===== config.mk =====
export PLATFORM = asap7
export DESIGN_NAME = instruction_loader
export DESIGN_NICKNAME = d
export VERILOG_FILES = /design/src/rtl/instruction_loader.sv
export SDC_FILE = /design/constraint.sdc
export NUM_CORES = 1
export LEC_CHECK = 0
export ABC_AREA = 1
export BUFFER_PORTS_ARGS = -buffer_cell BUFx3_ASAP7_75t_R
export CAP_MARGIN = 20
export CORE_MARGIN = 1
export CORE_UTILIZATION = 35
export CORNER = WC
export DETAILED_ROUTE_END_ITERATION = 8
export MAX_ROUTING_LAYER = M5
export PLACE_DENSITY_LB_ADDON = 0.3
export SETUP_SLACK_MARGIN = 2.0
export SYNTH_ARGS = -nofsm -noshare
export SYNTH_HDL_FRONTEND = slang
export SYNTH_SLANG_ARGS = --single-unit

===== constraint.sdc =====
# times in ps, capacitances in fF
create_clock -name clock -period 710 [get_ports clock]
set_clock_uncertainty 15 [all_clocks]
set_input_delay 35.5 -clock clock [delete_from_list [all_inputs] [get_ports clock]]
set_output_delay 35.5 -clock clock [all_outputs]
set_load 5 [all_outputs]

===== src/rtl/instruction_loader.sv =====
`timescale 1ns/1ps
// Purpose: assembles a length-prefixed little-endian byte stream into 32-bit instruction-memory writes.
// Latency: the write strobe is issued 1 cycle after the 4th byte of a word is accepted.
// Backpressure: byte_ready drops during WRITE and outside a load; byte_valid may gap for any number of cycles.
//
// Ports: clock/reset (async active-low); start begins a load from IDLE/DONE/ERROR;
//        byte_in/byte_valid/byte_ready form the stream handshake; wr_en/wr_addr/wr_data
//        drive the instruction memory; cpu_hold, done, error and word_count report status.
// Optional: define INSTRUCTION_LOADER_CHECKSUM_EN to require a trailing XOR checksum byte.
module instruction_loader #(
  parameter int DEPTH = 32,
  parameter int CNT_W = 6
) (
  input  logic             clock,
  input  logic             reset,
  input  logic             start,
  input  logic [7:0]       byte_in,
  input  logic             byte_valid,
  output logic             byte_ready,
  output logic             wr_en,
  output logic [31:0]      wr_addr,
  output logic [31:0]      wr_data,
  output logic             cpu_hold,
  output logic             done,
  output logic             error,
  output logic [CNT_W-1:0] word_count
);

  typedef enum logic [2:0] {
    S_IDLE,
    S_LEN,
    S_COLLECT,
    S_WRITE,
    S_CHECK,
    S_DONE,
    S_ERROR
  } state_t;

  localparam logic [8:0] DEPTH_L = 9'(DEPTH);

  state_t           state;
  state_t           next_state;
  logic [CNT_W-1:0] len_n;
  logic [CNT_W-1:0] cnt_inc;
  logic [1:0]       idx;
  logic [23:0]      lanes;     // bytes 0..2 of the word; byte 3 goes straight to wr_data
  logic             accept;
  logic             start_ok;

`ifdef INSTRUCTION_LOADER_CHECKSUM_EN
  logic [7:0]       csum;
`endif

  assign accept   = byte_valid && byte_ready;
  assign start_ok = start && (state == S_IDLE || state == S_DONE || state == S_ERROR);
  assign cnt_inc  = word_count + CNT_W'(1);

  always_comb begin
    next_state = state;
    case (state)
      S_IDLE, S_DONE, S_ERROR: begin
        if (start) next_state = S_LEN;
      end
      S_LEN: begin
        if (accept) begin
          if (byte_in == 8'd0 || {1'b0, byte_in} > DEPTH_L) next_state = S_ERROR;
          else                                              next_state = S_COLLECT;
        end
      end
      S_COLLECT: begin
        if (accept && idx == 2'd3) next_state = S_WRITE;
      end
      S_WRITE: begin
        if (cnt_inc == len_n) begin
`ifdef INSTRUCTION_LOADER_CHECKSUM_EN
          next_state = S_CHECK;
`else
          next_state = S_DONE;
`endif
        end else begin
          next_state = S_COLLECT;
        end
      end
`ifdef INSTRUCTION_LOADER_CHECKSUM_EN
      S_CHECK: begin
        if (accept) next_state = (byte_in == csum) ? S_DONE : S_ERROR;
      end
`endif
      default: next_state = S_IDLE;
    endcase
  end

  // Status outputs are registered from next_state so they line up with the state register.
  always_ff @(posedge clock or negedge reset) begin
    if (!reset) begin
      state      <= S_IDLE;
      byte_ready <= 1'b0;
      cpu_hold   <= 1'b0;
      done       <= 1'b0;
      error      <= 1'b0;
      wr_en      <= 1'b0;
      wr_addr    <= 32'd0;
      wr_data    <= 32'd0;
      word_count <= '0;
      len_n      <= '0;
      idx        <= 2'd0;
      lanes      <= 24'd0;
`ifdef INSTRUCTION_LOADER_CHECKSUM_EN
      csum       <= 8'd0;
`endif
    end else begin
      state      <= next_state;
      byte_ready <= (next_state == S_LEN) || (next_state == S_COLLECT) || (next_state == S_CHECK);
      cpu_hold   <= (next_state == S_LEN) || (next_state == S_COLLECT) || (next_state == S_WRITE) ||
                    (next_state == S_CHECK) || (next_state == S_ERROR);
      done       <= (next_state == S_DONE);
      error      <= (next_state == S_ERROR);
      wr_en      <= (next_state == S_WRITE);

      if (start_ok) begin
        word_count <= '0;
        len_n      <= '0;
        idx        <= 2'd0;
        lanes      <= 24'd0;
`ifdef INSTRUCTION_LOADER_CHECKSUM_EN
        csum       <= 8'd0;
`endif
      end

      if (state == S_LEN && accept) begin
        len_n <= CNT_W'(byte_in);
      end

      if (state == S_COLLECT && accept) begin
        case (idx)
          2'd0:    lanes[7:0]   <= byte_in;
          2'd1:    lanes[15:8]  <= byte_in;
          2'd2:    lanes[23:16] <= byte_in;
          default: begin
            // Capture the word and its address now so WRITE can present them immediately.
            wr_data <= {byte_in, lanes};
            wr_addr <= 32'({word_count, 2'b00});
          end
        endcase
        idx <= idx + 2'd1;
`ifdef INSTRUCTION_LOADER_CHECKSUM_EN
        csum <= csum ^ byte_in;
`endif
      end

      if (state == S_WRITE) begin
        word_count <= cnt_inc;
      end
    end
  end

endmodule


===== asap7_excerpts/config.mk =====
# Some lines of asap7/config.mk
# A value set with ?= is a default, which the design's own settings replace.
export DONT_USE_CELLS          = *x1p*_ASAP7* *xp*_ASAP7*
export DONT_USE_CELLS          += SDF* ICG*
export IO_PLACER_H             ?= M4
export IO_PLACER_V             ?= M5
export MIN_ROUTING_LAYER       ?= M2
export MIN_CLK_ROUTING_LAYER   ?= M4
export MAX_ROUTING_LAYER       ?= M7

===== asap7_excerpts/tech.lef =====
# Some lines of asap7/lef/asap7_tech_1x_201209.lef
LAYER M1
  TYPE ROUTING ;
  DIRECTION VERTICAL ;
  PITCH 0.036 ;
  WIDTH 0.018 ;
END M1
LAYER M2
  TYPE ROUTING ;
  DIRECTION HORIZONTAL ;
  WIDTH 0.018 ;
  PITCH 0.045 0.036 ;
END M2
LAYER M3
  TYPE ROUTING ;
  DIRECTION VERTICAL ;
  PITCH 0.036 ;
  WIDTH 0.018 ;
END M3
LAYER M4
  TYPE ROUTING ;
  DIRECTION HORIZONTAL ;
  PITCH 0.048 ;
  WIDTH 0.024 ;
END M4
LAYER M5
  TYPE ROUTING ;
  DIRECTION VERTICAL ;
  PITCH 0.048 ;
  WIDTH 0.024 ;
END M5
LAYER M6
  TYPE ROUTING ;
  DIRECTION HORIZONTAL ;
  PITCH 0.064 ;
  WIDTH 0.032 ;
END M6
LAYER M7
  TYPE ROUTING ;
  DIRECTION VERTICAL ;
  PITCH 0.064 ;
  WIDTH 0.032 ;
  TYPE ROUTING ;
  DIRECTION VERTICAL ;
END M7
# Some lines of asap7/lef/asap7sc7p5t_28_R_1x_220121a.lef
SITE asap7sc7p5t
  CLASS CORE ;
  SIZE 0.054 BY 0.270 ;
END asap7sc7p5t

===== asap7_excerpts/setRC.tcl =====
# Some lines of asap7/setRC.tcl
# Resistance in kohm and capacitance in fF, per um of wire. Final timing uses extracted values instead.
set_layer_rc -layer M2 -resistance 4.62311E-02 -capacitance 1.84542E-01
set_layer_rc -layer M3 -resistance 3.63251E-02 -capacitance 1.53955E-01
set_layer_rc -layer M4 -resistance 2.03083E-02 -capacitance 1.89434E-01
set_layer_rc -layer M5 -resistance 1.93005E-02 -capacitance 1.71593E-01
set_layer_rc -layer M6 -resistance 1.18619E-02 -capacitance 1.76146E-01
set_layer_rc -layer M7 -resistance 1.25311E-02 -capacitance 1.47030E-01
set_wire_rc -signal -resistance 3.23151E-02 -capacitance 1.73323E-01
set_wire_rc -clock -resistance 5.13971E-02 -capacitance 1.44549E-01

===== asap7_excerpts/cells.lib =====
/* Excerpt of the cell library that the flow read, with its values unchanged. It holds, for a
   selection of cell families, the type with the most total area after synthesis of run 1. Some
   cells of the worst setup path after synthesis of run 1 are included. Delay tables are given for
   some arcs of that path, cut to the rows and columns near its slews and loads. Units and nominal
   conditions, the same in each file, are given once. Everything else is left out. */
/* asap7/lib/NLDM/asap7sc7p5t_AO_RVT_SS_nldm_211120.lib.gz */
library (asap7sc7p5t_AO_RVT_SS_nldm_211120) {
  delay_model : table_lookup;
  capacitive_load_unit (1,ff);
  leakage_power_unit : "1pW";
  time_unit : "1ps";
  voltage_unit : "1V";
  nom_temperature : 100;
  nom_voltage : 0.63;
  operating_conditions (PVT_0P63V_100C) {
    process : 1;
    temperature : 100;
    voltage : 0.63;
  }
  cell (AO21x1_ASAP7_75t_R) {
    area : 0.08748;
    leakage_power () {
      value : 1595.57;
    }
    pin (Y) {
      direction : output;
      function : "(A1 * A2) + (B)";
    }
    pin (A1) {
      direction : input;
      capacitance : 0.514506;
    }
    pin (A2) {
      direction : input;
      capacitance : 0.528252;
    }
    pin (B) {
      direction : input;
      capacitance : 0.529141;
    }
  }
}
/* asap7/lib/NLDM/asap7sc7p5t_INVBUF_RVT_SS_nldm_220122.lib.gz */
library (asap7sc7p5t_INVBUF_RVT_SS_nldm_211120) {
  lu_table_template (delay_template_7x7_x1) {
    variable_1 : input_net_transition;
    variable_2 : total_output_net_capacitance;
  }
  cell (BUFx2_ASAP7_75t_R) {
    area : 0.0729;
    leakage_power () {
      value : 1885.9;
    }
    pin (Y) {
      direction : output;
      function : "A";
    }
    pin (A) {
      direction : input;
      capacitance : 0.5065;
    }
  }
  cell (INVx1_ASAP7_75t_R) {
    area : 0.04374;
    leakage_power () {
      value : 707.158;
    }
    pin (Y) {
      direction : output;
      function : "!A";
    }
    pin (A) {
      direction : input;
      capacitance : 0.578766;
    }
  }
  cell (INVx2_ASAP7_75t_R) {
    area : 0.05832;
    pin (Y) {
      direction : output;
      function : "!A";
      timing () {
        related_pin : "A";
        timing_sense : negative_unate;
        timing_type : combinational;
        cell_rise (delay_template_7x7_x1) {
          index_1 ("80, 160");
          index_2 ("2.88, 5.76, 11.52");
          values ( \
            "34.8508, 49.1032, 69.9361", \
            "46.119, 65.9546, 95.3076" \
          );
        }
      }
    }
    pin (A) {
      direction : input;
      capacitance : 1.10936;
    }
  }
}
/* asap7/lib/NLDM/asap7sc7p5t_OA_RVT_SS_nldm_211120.lib.gz */
library (asap7sc7p5t_OA_RVT_SS_nldm_211120) {
  lu_table_template (delay_template_7x7_x1) {
    variable_1 : input_net_transition;
    variable_2 : total_output_net_capacitance;
  }
  cell (OAI21x1_ASAP7_75t_R) {
    area : 0.11664;
    pin (Y) {
      direction : output;
      function : "(!A1 * !A2) + (!B)";
      timing () {
        related_pin : "A1";
        timing_sense : negative_unate;
        timing_type : combinational;
        cell_rise (delay_template_7x7_x1) {
          index_1 ("20, 40");
          index_2 ("0.72, 1.44");
          values ( \
            "19.5484, 24.2141", \
            "24.8917, 30.4295" \
          );
        }
      }
    }
    pin (A1) {
      direction : input;
      capacitance : 1.02824;
    }
    pin (A2) {
      direction : input;
      capacitance : 0.874367;
    }
    pin (B) {
      direction : input;
      capacitance : 1.16756;
    }
  }
}
/* asap7/lib/NLDM/asap7sc7p5t_SEQ_RVT_SS_nldm_220123.lib */
library (asap7sc7p5t_SEQ_RVT_SS_nldm_220123) {
  lu_table_template (delay_template_7x7) {
    variable_1 : input_net_transition;
    variable_2 : total_output_net_capacitance;
  }
  cell (DFFASRHQNx1_ASAP7_75t_R) {
    area : 0.37908;
    leakage_power () {
      value : 4004.39;
    }
    pin (QN) {
      direction : output;
      function : "IQN";
      timing () {
        related_pin : "CLK";
        timing_sense : non_unate;
        timing_type : rising_edge;
        cell_fall (delay_template_7x7) {
          index_1 ("5, 10, 20");
          index_2 ("1.44, 2.88, 5.76");
          values ( \
            "89.6984, 103.894, 124.444", \
            "91.5516, 105.75, 126.286", \
            "95.2297, 109.433, 129.978" \
          );
        }
      }
    }
    pin (CLK) {
      direction : input;
      capacitance : 0.433982;
    }
    pin (D) {
      direction : input;
      capacitance : 0.527811;
    }
    pin (RESETN) {
      direction : input;
      capacitance : 0.704025;
    }
    pin (SETN) {
      direction : input;
      capacitance : 1.02641;
    }
    ff (IQN,IQNN) {
      clear : "!SETN";
      clocked_on : "CLK";
      next_state : "!D";
      preset : "!RESETN";
    }
  }
}
/* asap7/lib/NLDM/asap7sc7p5t_SIMPLE_RVT_SS_nldm_211120.lib.gz */
library (asap7sc7p5t_SIMPLE_RVT_SS_nldm_211120) {
  lu_table_template (delay_template_7x7_x1) {
    variable_1 : input_net_transition;
    variable_2 : total_output_net_capacitance;
  }
  cell (NAND2x1_ASAP7_75t_R) {
    area : 0.08748;
    pin (Y) {
      direction : output;
      function : "(!A) + (!B)";
      timing () {
        related_pin : "A";
        timing_sense : negative_unate;
        timing_type : combinational;
        cell_rise (delay_template_7x7_x1) {
          index_1 ("20, 40, 80");
          index_2 ("0.72, 1.44");
          values ( \
            "20.3222, 25.1208", \
            "27.0473, 32.5429", \
            "36.5192, 44.0199" \
          );
        }
      }
    }
    pin (A) {
      direction : input;
      capacitance : 0.924899;
    }
    pin (B) {
      direction : input;
      capacitance : 0.924444;
    }
  }
  cell (NAND3x1_ASAP7_75t_R) {
    area : 0.16038;
    pin (Y) {
      direction : output;
      function : "(!A) + (!B) + (!C)";
      timing () {
        related_pin : "B";
        timing_sense : negative_unate;
        timing_type : combinational;
        cell_fall (delay_template_7x7_x1) {
          index_1 ("40, 80, 160");
          index_2 ("2.88, 5.76");
          values ( \
            "30.6529, 43.2909", \
            "38.3222, 53.0483", \
            "48.3528, 67.4867" \
          );
        }
      }
    }
    pin (A) {
      direction : input;
      capacitance : 1.2053;
    }
    pin (B) {
      direction : input;
      capacitance : 1.17111;
    }
    pin (C) {
      direction : input;
      capacitance : 1.11928;
    }
  }
  cell (NOR2x1_ASAP7_75t_R) {
    area : 0.08748;
    leakage_power () {
      value : 1352.53;
    }
    pin (Y) {
      direction : output;
      function : "(!A * !B)";
    }
    pin (A) {
      direction : input;
      capacitance : 0.940205;
    }
    pin (B) {
      direction : input;
      capacitance : 0.955654;
    }
  }
  cell (NOR2x2_ASAP7_75t_R) {
    area : 0.1458;
    pin (Y) {
      direction : output;
      function : "(!A * !B)";
      timing () {
        related_pin : "A";
        timing_sense : negative_unate;
        timing_type : combinational;
        cell_fall (delay_template_7x7_x1) {
          index_1 ("20, 40, 80");
          index_2 ("1.44, 2.88");
          values ( \
            "17.3394, 21.0261", \
            "23.4837, 28.217", \
            "32.3433, 38.6908" \
          );
        }
      }
    }
    pin (A) {
      direction : input;
      capacitance : 1.81013;
    }
    pin (B) {
      direction : input;
      capacitance : 1.92722;
    }
  }
}

==> After elaboration in Yosys (flattened, before gate mapping) <==
Index checks and enable logic that the tools add are counted.
{ "op_classes": {"order_cmp": 1, "n_mux": 16, "n_bitwise": 1, "n_eq_ne": 15, "div_mod_pow": 0, "shift": 0, "multipliers": 0, "add_sub_neg": 2, "n_reduce_logical": 22} }
{ "op_table": {"columns": ["operator", "n"], "rows": [
  ["two-way mux 24 bit", 2],
  ["two-way mux 8 bit", 3],
  ["two-way mux 6 bit", 3],
  ["== test 3 bit (second input constant)", 5],
  ["two-way mux 3 bit", 5],
  ["== test 3 x 2 -> 1 bit (second input constant)", 4],
  ["one-hot mux 3 bit (4 select lines)", 1],
  ["> comparator 8 x 6 -> 1 bit (second input constant)", 1],
  ["logical NOT 8 bit", 1],
  ["logical OR 1 bit", 8],
  ["adder 6 x 1 -> 6 bit (second input constant)", 1],
  ["== test 3 x 1 -> 1 bit (second input constant)", 2],
  ["== test 6 bit", 1],
  ["nonzero test 2 bit", 3],
  ["OR reduction 3 bit", 2],
  ["logical AND 1 bit", 5],
  ["== test 2 bit (second input constant)", 2],
  ["two-way mux 2 bit", 2],
  ["logical NOT 3 bit", 1],
  ["adder 2 x 1 -> 2 bit (second input constant)", 1],
  ["== test 2 x 1 -> 1 bit (second input constant)", 1],
  ["logical NOT 2 bit", 1],
  ["AND reduction 2 bit", 1],
  ["NOT 1 bit", 1]
]} }
{ "totals": {"input_bits": 12, "regBits": 84, "rom_bits": 0, "latch_bits": 0, "wordCells": 69, "output_inout_bits": 75, "n_memories": 0, "mem_bits_rw": 0} }

==> Depth between registers and ports, before layout <==
Gate-level depths: netlist of run 1.
{ "depth": {"ltp_word": 10, "ltp_mapped": 12, "mapped_depth_nobuf": 11} }

==> Worst setup path before layout of run 1 <==
Ideal clock, no wire load.
{ "synth_path": {"path_type": "register -> register", "startpoint": "reg word_count[2]", "endpoint": "reg cpu_hold", "n_path_buf": 0, "arrival_time_ps": 439.2, "path_stages_with_launch": 12, "setup_slack_ps": 218.6, "setup_ps": 37.2, "required_time_ps": 657.8, "path_cell_list": "DFFASRHQNx1 > INVx2 > NAND3x1 > INVx1 > OAI21x1 > NAND2x1 > NOR2x1 > NAND2x1 > NOR2x2 > OAI21x1 > NOR2x2 > OAI21x1"} }
{ "synth_via": {"elab_chain_cells": 9} }
{ "synth_lines": {"columns": ["item", "line", "source"], "rows": [
  ["start: declaration", "26", "output logic [CNT_W-1:0] word_count"],
  ["start signal: assignment", "152", "word_count <= cnt_inc;"],
  ["adder 6 x 1 -> 6 bit (*)", "56", "assign cnt_inc = word_count + CNT_W'(1);"],
  ["== test 6 bit (*)", "74", "if (cnt_inc == len_n) begin"],
  ["two-way mux 3 bit (*)", "74", null],
  ["one-hot mux 3 bit (4 select lines) (*)", "60", "case (state)"],
  ["named net next_state[1]", "42", "state_t next_state;"],
  ["== test 3 x 1 -> 1 bit / == test 3 x 2 -> 1 bit (equally long branches)", "114", "cpu_hold <= (next_state == S_LEN) || (next_state == S_COLLECT) || (next_state == S_WRITE) ||"],
  ["logical OR 1 bit (3 in a row)", "114", null],
  ["logical OR 1 bit (*)", "115", "(next_state == S_CHECK) || (next_state == S_ERROR);"],
  ["end signal: assignment", "114", null],
  ["end: declaration", "23", "output logic cpu_hold,"]
]} }
Mark *: on every way through the listed nets, which the timed path passes. The rest lies on a longest branch.
A chain may end at the register's enable or synchronous reset.

==> Final worst setup path of run 1 <==
{ "layout_path": {"startpoint": "reg state[1]", "endpoint": "reg wr_data[20]"} }
{ "layout_via": {"elab_chain_cells": 3} }
{ "layout_lines": {"columns": ["item", "line", "source"], "rows": [
  ["start: declaration", "41", "state_t state;"],
  ["start signal: assignment", "112", "state <= next_state;"],
  ["== test 3 x 2 -> 1 bit", "134", "if (state == S_COLLECT && accept) begin"],
  ["logical AND 1 bit", "134", null],
  ["AND reduction 2 bit (no line)", null, null],
  ["end signal: assignment", "141", "wr_data <= {byte_in, lanes};"],
  ["end: declaration", "22", "output logic [31:0] wr_data,"]
]} }
No other way between the ends.

==> Cells and area after synthesis of run 1, for the excerpt's cell types <==
{ "synth_cells_by_type": {"columns": ["lib_cell", "n", "area_um2"], "rows": [
  ["DFFASRHQNx1", 84, 31.843],
  ["NOR2x1", 57, 4.986],
  ["BUFx2", 65, 4.738],
  ["INVx1", 91, 3.980],
  ["AO21x1", 42, 3.674],
  ["OAI21x1", 14, 1.633],
  ["NAND2x1", 17, 1.487],
  ["NAND3x1", 4, 0.642],
  ["INVx2", 8, 0.467],
  ["NOR2x2", 3, 0.437],
  ["types not in the excerpt (21)", 78, 9.273],
  ["all cells", 463, 63.161]
]} }

==> Slew, load and delay along the worst setup path after synthesis of run 1 <==
Ideal clock, no wire load.
{ "synth_path_start": {"path_type": "register -> register", "launch_clock_arrival_ps": 0.0} }
{ "synth_path_arcs": {"columns": ["lib_cell", "pins", "edge_in_out", "input_transition_ps", "fanout", "load_cap_fF", "cell_delay_ps"], "rows": [
  ["DFFASRHQNx1", "CLK->QN", "rise->fall", 0.0, 4, 5.73, 122.4],
  ["INVx2", "A->Y", "fall->rise", 86.7, 5, 8.03, 59.0],
  ["NAND3x1", "B->Y", "rise->fall", 75.1, 4, 2.98, 37.9],
  ["INVx1", "A->Y", "fall->rise", 44.1, 1, 0.87, 22.3],
  ["OAI21x1", "A2->Y", "rise->fall", 26.0, 1, 0.89, 17.0],
  ["NAND2x1", "A->Y", "fall->rise", 24.6, 1, 0.91, 23.2],
  ["NOR2x1", "A->Y", "rise->fall", 26.1, 1, 0.92, 20.4],
  ["NAND2x1", "B->Y", "fall->rise", 20.2, 1, 1.93, 25.6],
  ["NOR2x2", "B->Y", "rise->fall", 38.6, 3, 2.64, 24.7],
  ["OAI21x1", "A2->Y", "fall->rise", 25.4, 3, 3.24, 36.4],
  ["NOR2x2", "A->Y", "rise->fall", 59.3, 2, 1.97, 29.8],
  ["OAI21x1", "A1->Y", "fall->rise", 28.7, 1, 0.53, 20.5]
]} }
{ "synth_capture": {"arrival_time_ps": 439.2, "required_time_ps": 657.8, "setup_slack_ps": 218.6} }

==> results of run 1 <==
per-stage QoR:
stage	setup WS, ps	total power [mW]	utilization (%)	hold slack (ps)	area, µm²
after detailed placement	167	0.449	40.0	65.1	70.9
after global placement	179	0.446	40.0	65.3	70.9
final	155	0.511	41.8	4.41	74.1
after CTS	160	0.515	41.8	2.58	74.1
after global routing	136	0.533	41.8	0.841	74.1
after floorplan	219	0.399	-	-7.75	67.9
cell type report:
class,instances,area (µm²)
clock buffer,11,1.30
clock inverter,3,0.262
fill,912,103
inverter,99,4.45
multi-input combinational,208,21.3
sequential,84,31.8
tap,98,2.86
tie,110,4.81
timing repair buffer,86,7.25
worst reg2reg max path, stage by stage (launching register included):
cell         delay [ps]
DFFASRHQNx1         120
INVx2                26
NAND2x1              22
INVx1                23
AND4x2               69
AND3x1               65
BUFx3               114
NOR2x1               52
AO21x1               41
routing by layer:
| metal | up-vias | GRT usage (%) | routed length [µm] |
|---|---|---|---|
| M7 | - | - | 0 |
| M6 | 0 | - | 0 |
| M5 | 0 | 1.69 | 41 |
| M4 | 59 | 2.53 | 118 |
| M3 | 255 | 13.5 | 616 |
| M2 | 2252 | 14.2 | 463 |
| M1 | 1557 | - | - |
worst max-delay path by stage:
| stage | slack [ps] | depth (start not counted) | to |
|---|---|---|---|
| global placement | 179 | 7 | wr_data[12]$_DFFE_PN0P_ |
| detailed placement | 167 | 9 | cpu_hold$_DFF_PN0_ |
| CTS | 160 | 8 | wr_data[14]$_DFFE_PN0P_ |
| finish | 155 | 8 | wr_data[20]$_DFFE_PN0P_ |
| global route | 136 | 8 | wr_data[20]$_DFFE_PN0P_ |
| floorplan | 219 | 11 | cpu_hold$_DFF_PN0_ |
state kept, by name, indices dropped and copies added (netlist names):
| signal | count |
|---|---|
| wr_data | 32 |
| lanes | 24 |
| len_n | 6 |
| word_count | 6 |
| wr_addr | 6 |
| state | 3 |
| idx | 2 |
| byte_ready | 1 |
| cpu_hold | 1 |
| done | 1 |
| error | 1 |
| wr_en | 1 |
kinds of logic (layout without fill, tap and decap cells):
kind of cell	count (synthesis)	after routing	share of synthesized area (%)
compound gates	100	100	16.7
xor+xnor	3	3	0.762
buf+inv	169	199	15.7
flops	84	84	50.4
other cells	2	110	0.139
simple gates	105	105	16.3
timing repair:
| action | 4_1_cts | 5_1_grt |
|---|---|---|
| hold buffers | 21 | 0 |
| setup buffers | 0 | 0 |
| hold endpoints to repair | 100 | 0 |
power groups by stage:
stage	Sequential (mW)	Combinational (mW)	Clock, mW
final	0.191	0.256	0.0644
after global routing	0.193	0.270	0.0692
after CTS	0.191	0.258	0.0659
after floorplan	0.186	0.213	0
after detailed placement	0.194	0.255	0
after global placement	0.193	0.253	0
cells in the final DEF (no fill, tap or decap), types with 14 or more instances in the layout:
master | netlist | final
INVx1 | 91 | 91
DFFASRHQNx1 | 84 | 84
TIEHIx1 | 1 | 84
BUFx3 | 2 | 60
NOR2x1 | 57 | 57
AO21x1 | 42 | 42
AO32x1 | 27 | 27
TIELOx1 | 1 | 26
BUFx2 | 65 | 24
NAND2x1 | 17 | 17
OAI21x1 | 14 | 14
==> out/results.ini, run 1 <==
[power_and_ir_drop]
netSwitchingPower_uw=219
peakVddDrop_mv=1.54
leakage_nw=646
switching_share_pct=42.9
pwr-share-clk_pct=12.6
p_per_area_nw_per_um2=6900
internal_power_uw=291
p_seq_share_pct=37.3
combPwrFrac_pct=50.1

[sta]
grt_setup_unrepaired=false
hold_viol=0
worst_pin_slew_ps=205
tns_ps=0
maxSlewViolCount=0
period_share_pct=78.1
setup_viol_count_final=0
max_slew_margin_pct=35.9
max_freq_mhz=1800
fin_crit_ps=555

[global_route]
grt_pass1_wl_um=1990
grt.total_usage_pct=8.53
grt_max_degree=46
grt_pass1_vias=4002
grt_overflow=0

[worst_setup_path]
critical_path_class=flip-flop to flip-flop
crit_chain=INVx2, NAND2x1, INVx1, AND4x2, AND3x1, BUFx3, NOR2x1, AO21x1
crit_required_ps=782
slowest_delay_ps=120
worstPathMaxFanout=45
start_kind=flip-flop
r2r_setup_slack_ps=155
reg2reg_from=state[1]$_DFF_PN0_
arrival_ps=627
cp_top_family=simple AND/OR/NAND/NOR gates
rr_endpoint=wr_data[20]$_DFFE_PN0P_
crit_start=state[1]$_DFF_PN0_
slowest_stage=DFFASRHQNx1
crit_buf_inv=3
cp-end-kind=flip-flop
reg2regPathDepth=8

[placement]
port-buffer-count=60
dp_hpwl_um=861
place_inst=664
gp_congestion=0.550

[die]
initial_core_util_pct=35.6
dieHeight_um=15.4
die_x_um=15.4
die-area_um2=238
placementRows=49
core_area_um2=177
ios=87

[synth]
synthArstFlopShare_pct=100
ys.flop_type=DFFASRHQNx1
ys_ff_latch=84
synth_area_per_cell_um2=0.136
syn_inst=463
yosysTopAreaCell=DFFASRHQNx1
ys_seq_area_share_pct=50.4
syn_area_um2=63.2
synth_top_cells_by_area=DFFASRHQNx1 (50%), NOR2x1 (7.9%), BUFx2 (7.5%), INVx1 (6.3%), AO21x1 (5.8%)
synth.most_common_cell=INVx1
synth_cell_type_count=31
synth.top_cells.by_count=INVx1 (91), DFFASRHQNx1 (84), BUFx2 (65), NOR2x1 (57), AO21x1 (42)
yosys_warnings=1
synth_top_area_share_pct=50.4

[clock_tree]
htree_levels=3
cts_tree=built
numCtsBuffers=9
tritoncts_num_sinks=84
clk_pin_slew_ps=38
cts_root_buffer=BUFx4
worstSkewPairLatency_ps=96
clock_path_buffers=2

[final_layout]
n_antenna_cell=0
stdcell_count=699
drive_gt1_share_pct=21.8
area_delta_synth_final_pct=17.3
fin_nets=610

[routing]
vias=4123
drt-wirelength-per-cell_um=1.77
drt-initial-drc-count=100
drc=0
finalWirelength_um=1240
avgViaCountPerCell=5.90
drt-pass1-iter-count=2
ant_nets=0

[worst_hold_path]
holdCritPathClass=input port to async pin

[job]
drv_cap=0

[outcome]
status=complete, no violations

Power figures use the tool's default switching activity.
==> run 2: changes to the inputs <==
clock period = 540 ps   (was 710 ps; I/O delays follow)
==> out/results.ini, run 2 (synthesized netlist as in run 1, its figures left out) <==
[sta]
worst_slack_ps=28.9
hold_viol=0
setup_viol_count_final=0
whs_ps=6.64
fin_crit_ps=511
worst_pin_slew_ps=174
grt_setup_unrepaired=false
maxSlewViolCount=0
tns_ps=0
period_share_pct=94.7
max_slew_margin_pct=45.7
max_freq_mhz=1960

[outcome]
status=complete, no violations

[final_layout]
area_delta_synth_final_pct=19.1
fillCellCount=907
largest_reg_flops=32
n_antenna_cell=0
regMostFlops=wr_data
drive_gt1_share_pct=23.2
layout.area.seq_um2=31.8
reg_top3=wr_data: 32 flops, lanes: 24 flops
layout_commonest_cell=INVx1
multi_input_area_um2=21.3
fin_nets=621
final_cell_mix=INVx1 (91), DFFASRHQNx1 (84), TIEHIx1 (84), BUFx3 (61), NOR2x1 (57)

[routing]
finalWirelength_um=1260
ant_nets=0
vias=4207
drt-initial-drc-count=143
drt-pass1-iter-count=3
drc=0
avgViaCountPerCell=5.93
drt-wirelength-per-cell_um=1.77

[die]
core_area_um2=177
ios=87
die_x_um=15.4
initial_core_util_pct=35.6
dieHeight_um=15.4
placementRows=49
die-area_um2=238

[clock_tree]
htree_levels=3
cts_tree=built
numCtsBuffers=9
clk_pin_slew_ps=41
tritoncts_num_sinks=84
worstSkewPairLatency_ps=97
clock_path_buffers=2
cts_root_buffer=BUFx4

[global_route]
grt_pass1_wl_um=2020
grt.total_usage_pct=8.61
grt_max_degree=59
grt_pass1_vias=3953
grt_overflow=0

[job]
drv_cap=0

[power_and_ir_drop]
peakVddDrop_mv=2.11
p_per_area_nw_per_um2=9030
total_power_uw=680
leakage_nw=680

[worst_hold_path]
holdCritPathClass=input port to flip-flop

[placement]
port-buffer-count=60
gp_congestion=0.543
dp_hpwl_um=878
preCtsSetupSlack_ps=21.2

[worst_setup_path]
critical_path_class=flip-flop to flip-flop
crit_required_ps=591
worstPathMaxFanout=5
arrival_ps=562
cp-end-kind=flip-flop
r2r_setup_slack_ps=29
start_kind=flip-flop

-- run 2: cell count changes in the layout (fill, tap and decap cells not counted), sizes merged --
cell,change
BUF,+11
-- run 2: area by class of cell --
| type | count | area share, % |
|---|---|---|
| clock buffers | 11 | 1.72 |
| clock inverters | 3 | 0.349 |
| inverters | 99 | 5.91 |
| multi-input cells | 208 | 28.3 |
| flip-flops and latches | 84 | 42.3 |
| well taps | 98 | 3.80 |
| tie cells | 110 | 6.40 |
| repair buffers | 97 | 11.2 |
-- run 2: final timing paths --
path	cells past startpoint	to	from
setup / recovery	12	cpu_hold$_DFF_PN0_	word_count[0]$_DFFE_PN0P_
hold / removal	4	wr_data[30]$_DFFE_PN0P_	byte_in[6]
setup reg to reg	12	cpu_hold$_DFF_PN0_	word_count[0]$_DFFE_PN0P_
hold reg to reg	2	wr_data[16]$_DFFE_PN0P_	lanes[16]$_DFF_PN0_
max in group asynchronous	5	lanes[20]$_DFF_PN0_	reset
min in group asynchronous	5	cpu_hold$_DFF_PN0_	reset
-- run 2: where the power goes --
part | internal, mW | switching [mW] | total, mW
registers | 0.209 | 0.0384 | 0.248
logic | 0.143 | 0.203 | 0.347
clock network | 0.0367 | 0.0486 | 0.0853
total | 0.389 | 0.290 | 0.680
-- run 2: what timing repair did --
item	4_1_cts	5_1_grt
hold buffers	22	0
setup buffers	0	3
endpoints found under the hold margin	98	0
setup endpoints to repair	0	2
-- run 2: through the flow --
step / util, % / area, µm² / cells
floorplan: - / 67.9 / 571
global placement: 40.5 / 71.7 / 671
detailed placement: 40.5 / 71.7 / 671
global route: 42.5 / 75.2 / 710
CTS: 42.3 / 74.9 / 707
finish: 42.5 / 75.2 / 710
-- run 2: critical path, stage by stage (launching register included) --
cell	delay, ps
DFFASRHQNx1	138
BUFx2	57
XOR2x2	55
NAND2x1	15
AOI21x1	26
INVx1	20
NOR2x1	19
NAND2x1	17
NOR2x1	18
NAND2x1	16
OAI21x1	37
NOR2x2	29
OAI21x1	21
-- run 2: routing by layer --
| metal | global-route usage (%) | up-vias | wire [µm] |
|---|---|---|---|
| M5 | 1.46 | 0 | 34 |
| M3 | 13.4 | 230 | 637 |
| M4 | 2.17 | 58 | 97 |
| M6 | - | 0 | 0 |
| M1 | - | 1579 | - |
| M2 | 15.3 | 2340 | 485 |
| M7 | - | - | 0 |
==> run 3: changes to the inputs <==
ABC_AREA = unset   (was 1)
==> out/results.ini, run 3 <==
[routing]
ant_nets=0
drt-wirelength-per-cell_um=1.89
drt-initial-drc-count=106
finalWirelength_um=1280
drc=0
avgViaCountPerCell=6.17
drt-pass1-iter-count=3
vias=4181

[synth]
ys_seq_area_share_pct=52.3
synth.most_common_cell=DFFASRHQNx1
synth_area_per_cell_um2=0.144
yosys_warnings=1
yosysTopAreaCell=DFFASRHQNx1
ys.flop_type=DFFASRHQNx1
synth.top_cells.by_count=DFFASRHQNx1 (84), INVx1 (81), BUFx2 (52), AO21x1 (50), OA21x2 (33)
synth_top_area_share_pct=52.3
synth_cell_type_count=35
synthArstFlopShare_pct=100
synth_top_cells_by_area=DFFASRHQNx1 (52%), AO21x1 (7.2%), BUFx2 (6.2%), INVx1 (5.8%), OA21x2 (5.5%)
syn_inst=423
syn_area_um2=60.9
ys_ff_latch=84

[die]
placementRows=48
die-area_um2=231
dieHeight_um=15.2
core_area_um2=170
die_x_um=15.2
initial_core_util_pct=35.8
ios=87

[clock_tree]
htree_levels=3
tritoncts_num_sinks=84
clk_pin_slew_ps=38
clock_path_buffers=2
cts_tree=built
cts_root_buffer=BUFx4
worstSkewPairLatency_ps=94
numCtsBuffers=9
cts_setup_buffers=0

[power_and_ir_drop]
internal_power_uw=337
peakVddDrop_mv=1.55
p_per_area_nw_per_um2=7750
p_seq_share_pct=35.0
pwr-share-clk_pct=15.3
leakage_nw=716
total_power_uw=571
combPwrFrac_pct=49.7
switching_share_pct=40.8
netSwitchingPower_uw=233

[sta]
setup_viol_count_final=0
grt_setup_unrepaired=false
tns_ps=0
max_freq_mhz=2190
period_share_pct=84.4
max_slew_margin_pct=49.7
worst_pin_slew_ps=161
maxSlewViolCount=0
fin_crit_ps=456
whs_ps=5.96
hold_viol=0

[global_route]
grt_overflow=0
grt_max_degree=68
grt.total_usage_pct=8.98
grt_pass1_vias=3808
grt_pass1_wl_um=1990

[final_layout]
final_cell_area_um2=73.7
area_delta_synth_final_pct=21.0
reg_top3=wr_data: 32 flops, lanes: 24 flops
fin_nets=590
regMostFlops=wr_data
largest_reg_flops=32
n_antenna_cell=0
drive_gt1_share_pct=28.5
final_cell_mix=DFFASRHQNx1 (84), TIEHIx1 (84), INVx1 (81), BUFx3 (61), AO21x1 (50)
fillCellCount=903

[job]
drv_cap=0

[worst_setup_path]
worstPathMaxFanout=25
r2r_setup_slack_ps=84
crit_required_ps=589
start_kind=flip-flop
critical_path_class=flip-flop to flip-flop
cp-end-kind=flip-flop
arrival_ps=505

[placement]
port-buffer-count=60
placed_area_um2=70.3
dp_hpwl_um=895
gp_congestion=0.604

[worst_hold_path]
holdCritPathClass=input port to flip-flop

[outcome]
status=complete, no violations

[run 3: cell count changes after synthesis, moves of 10 or more]
cell,before,now
NOR2x1,57,13
OA21x2,2,33
AO32x1,27,6
AO22x1,8,24
BUFx2,65,52
OAI21x1,14,3
AND3x1,7,17
INVx1,91,81
[run 3: cell type report]
cell class,count,area (µm²),area share [%]
Sequential cell,84,31.8,43.2
Clock inverter,3,0.233,0.317
Tap cell,96,2.80,3.80
Multi-Input combinational cell,199,21.3,28.9
Timing Repair Buffer,90,7.58,10.3
Inverter,84,3.72,5.05
Clock buffer,12,1.40,1.90
Tie cell,110,4.81,6.53
[run 3: logic make-up after synthesis]
| logic type | Yosys count | synth area share [%] |
|---|---|---|
| compound gates | 122 | 21.3 |
| xor+xnor | 11 | 2.92 |
| buf+inv | 138 | 12.6 |
| flops | 84 | 52.3 |
| other cells | 2 | 0.144 |
| simple gates | 66 | 10.7 |
[run 3: timing repair]
action,CTS,global route
endpoints found under the setup margin,0,0
hold buffers,22,0
endpoints found under the hold margin,107,0
[run 3: worst max-delay path, cell delays in order, from the launching register on]
cell	delay, ps
DFFASRHQNx1	144
AND5x2	80
NAND2x1	50
BUFx3	76
OA21x2	51
[run 3: final timing paths]
check | start | end | depth (start not counted)
worst max-delay path | state[0]$_DFF_PN0_ | wr_data[3]$_DFFE_PN0P_ | 4
worst min register to register | lanes[19]$_DFF_PN0_ | wr_data[19]$_DFFE_PN0P_ | 2
worst min-delay path | start | len_n[4]$_DFFE_PN0P_ | 4
min in group asynchronous | reset | wr_data[23]$_DFFE_PN0P_ | 5
max in group asynchronous | reset | len_n[3]$_DFFE_PN0P_ | 5
worst max register to register | state[0]$_DFF_PN0_ | wr_data[3]$_DFFE_PN0P_ | 4
[run 3: power groups by stage]
stage	Sequential [mW]	Combinational [mW]	Clock, mW
after floorplan	0.196	0.232	0
after global placement	0.203	0.280	0
after detailed placement	0.204	0.282	0
after CTS	0.200	0.285	0.0879
after global routing	0.203	0.297	0.0921
final	0.200	0.284	0.0871
[run 3: routing by layer]
metal	share of wire, %	wire length (µm)	track usage, %	up-vias
M6	0	0	-	0
M3	49	629	13.7	257
M1	-	-	-	1546
M5	5.1	65	3.09	0
M4	9.6	123	1.71	63
M2	36	461	15.3	2315
M7	0	0	-	-
[run 3: metrics by stage]
| stage | cells | utilization [%] | worst slack, ps |
|---|---|---|---|
| final | 678 | 43.3 | 84.3 |
| after global routing | 678 | 43.3 | 70.4 |
| after CTS | 678 | 43.3 | 89.2 |
| after detailed placement | 641 | 41.4 | 93.5 |
| after global placement | 641 | 41.4 | 101 |
| after floorplan | 531 | - | 136 |
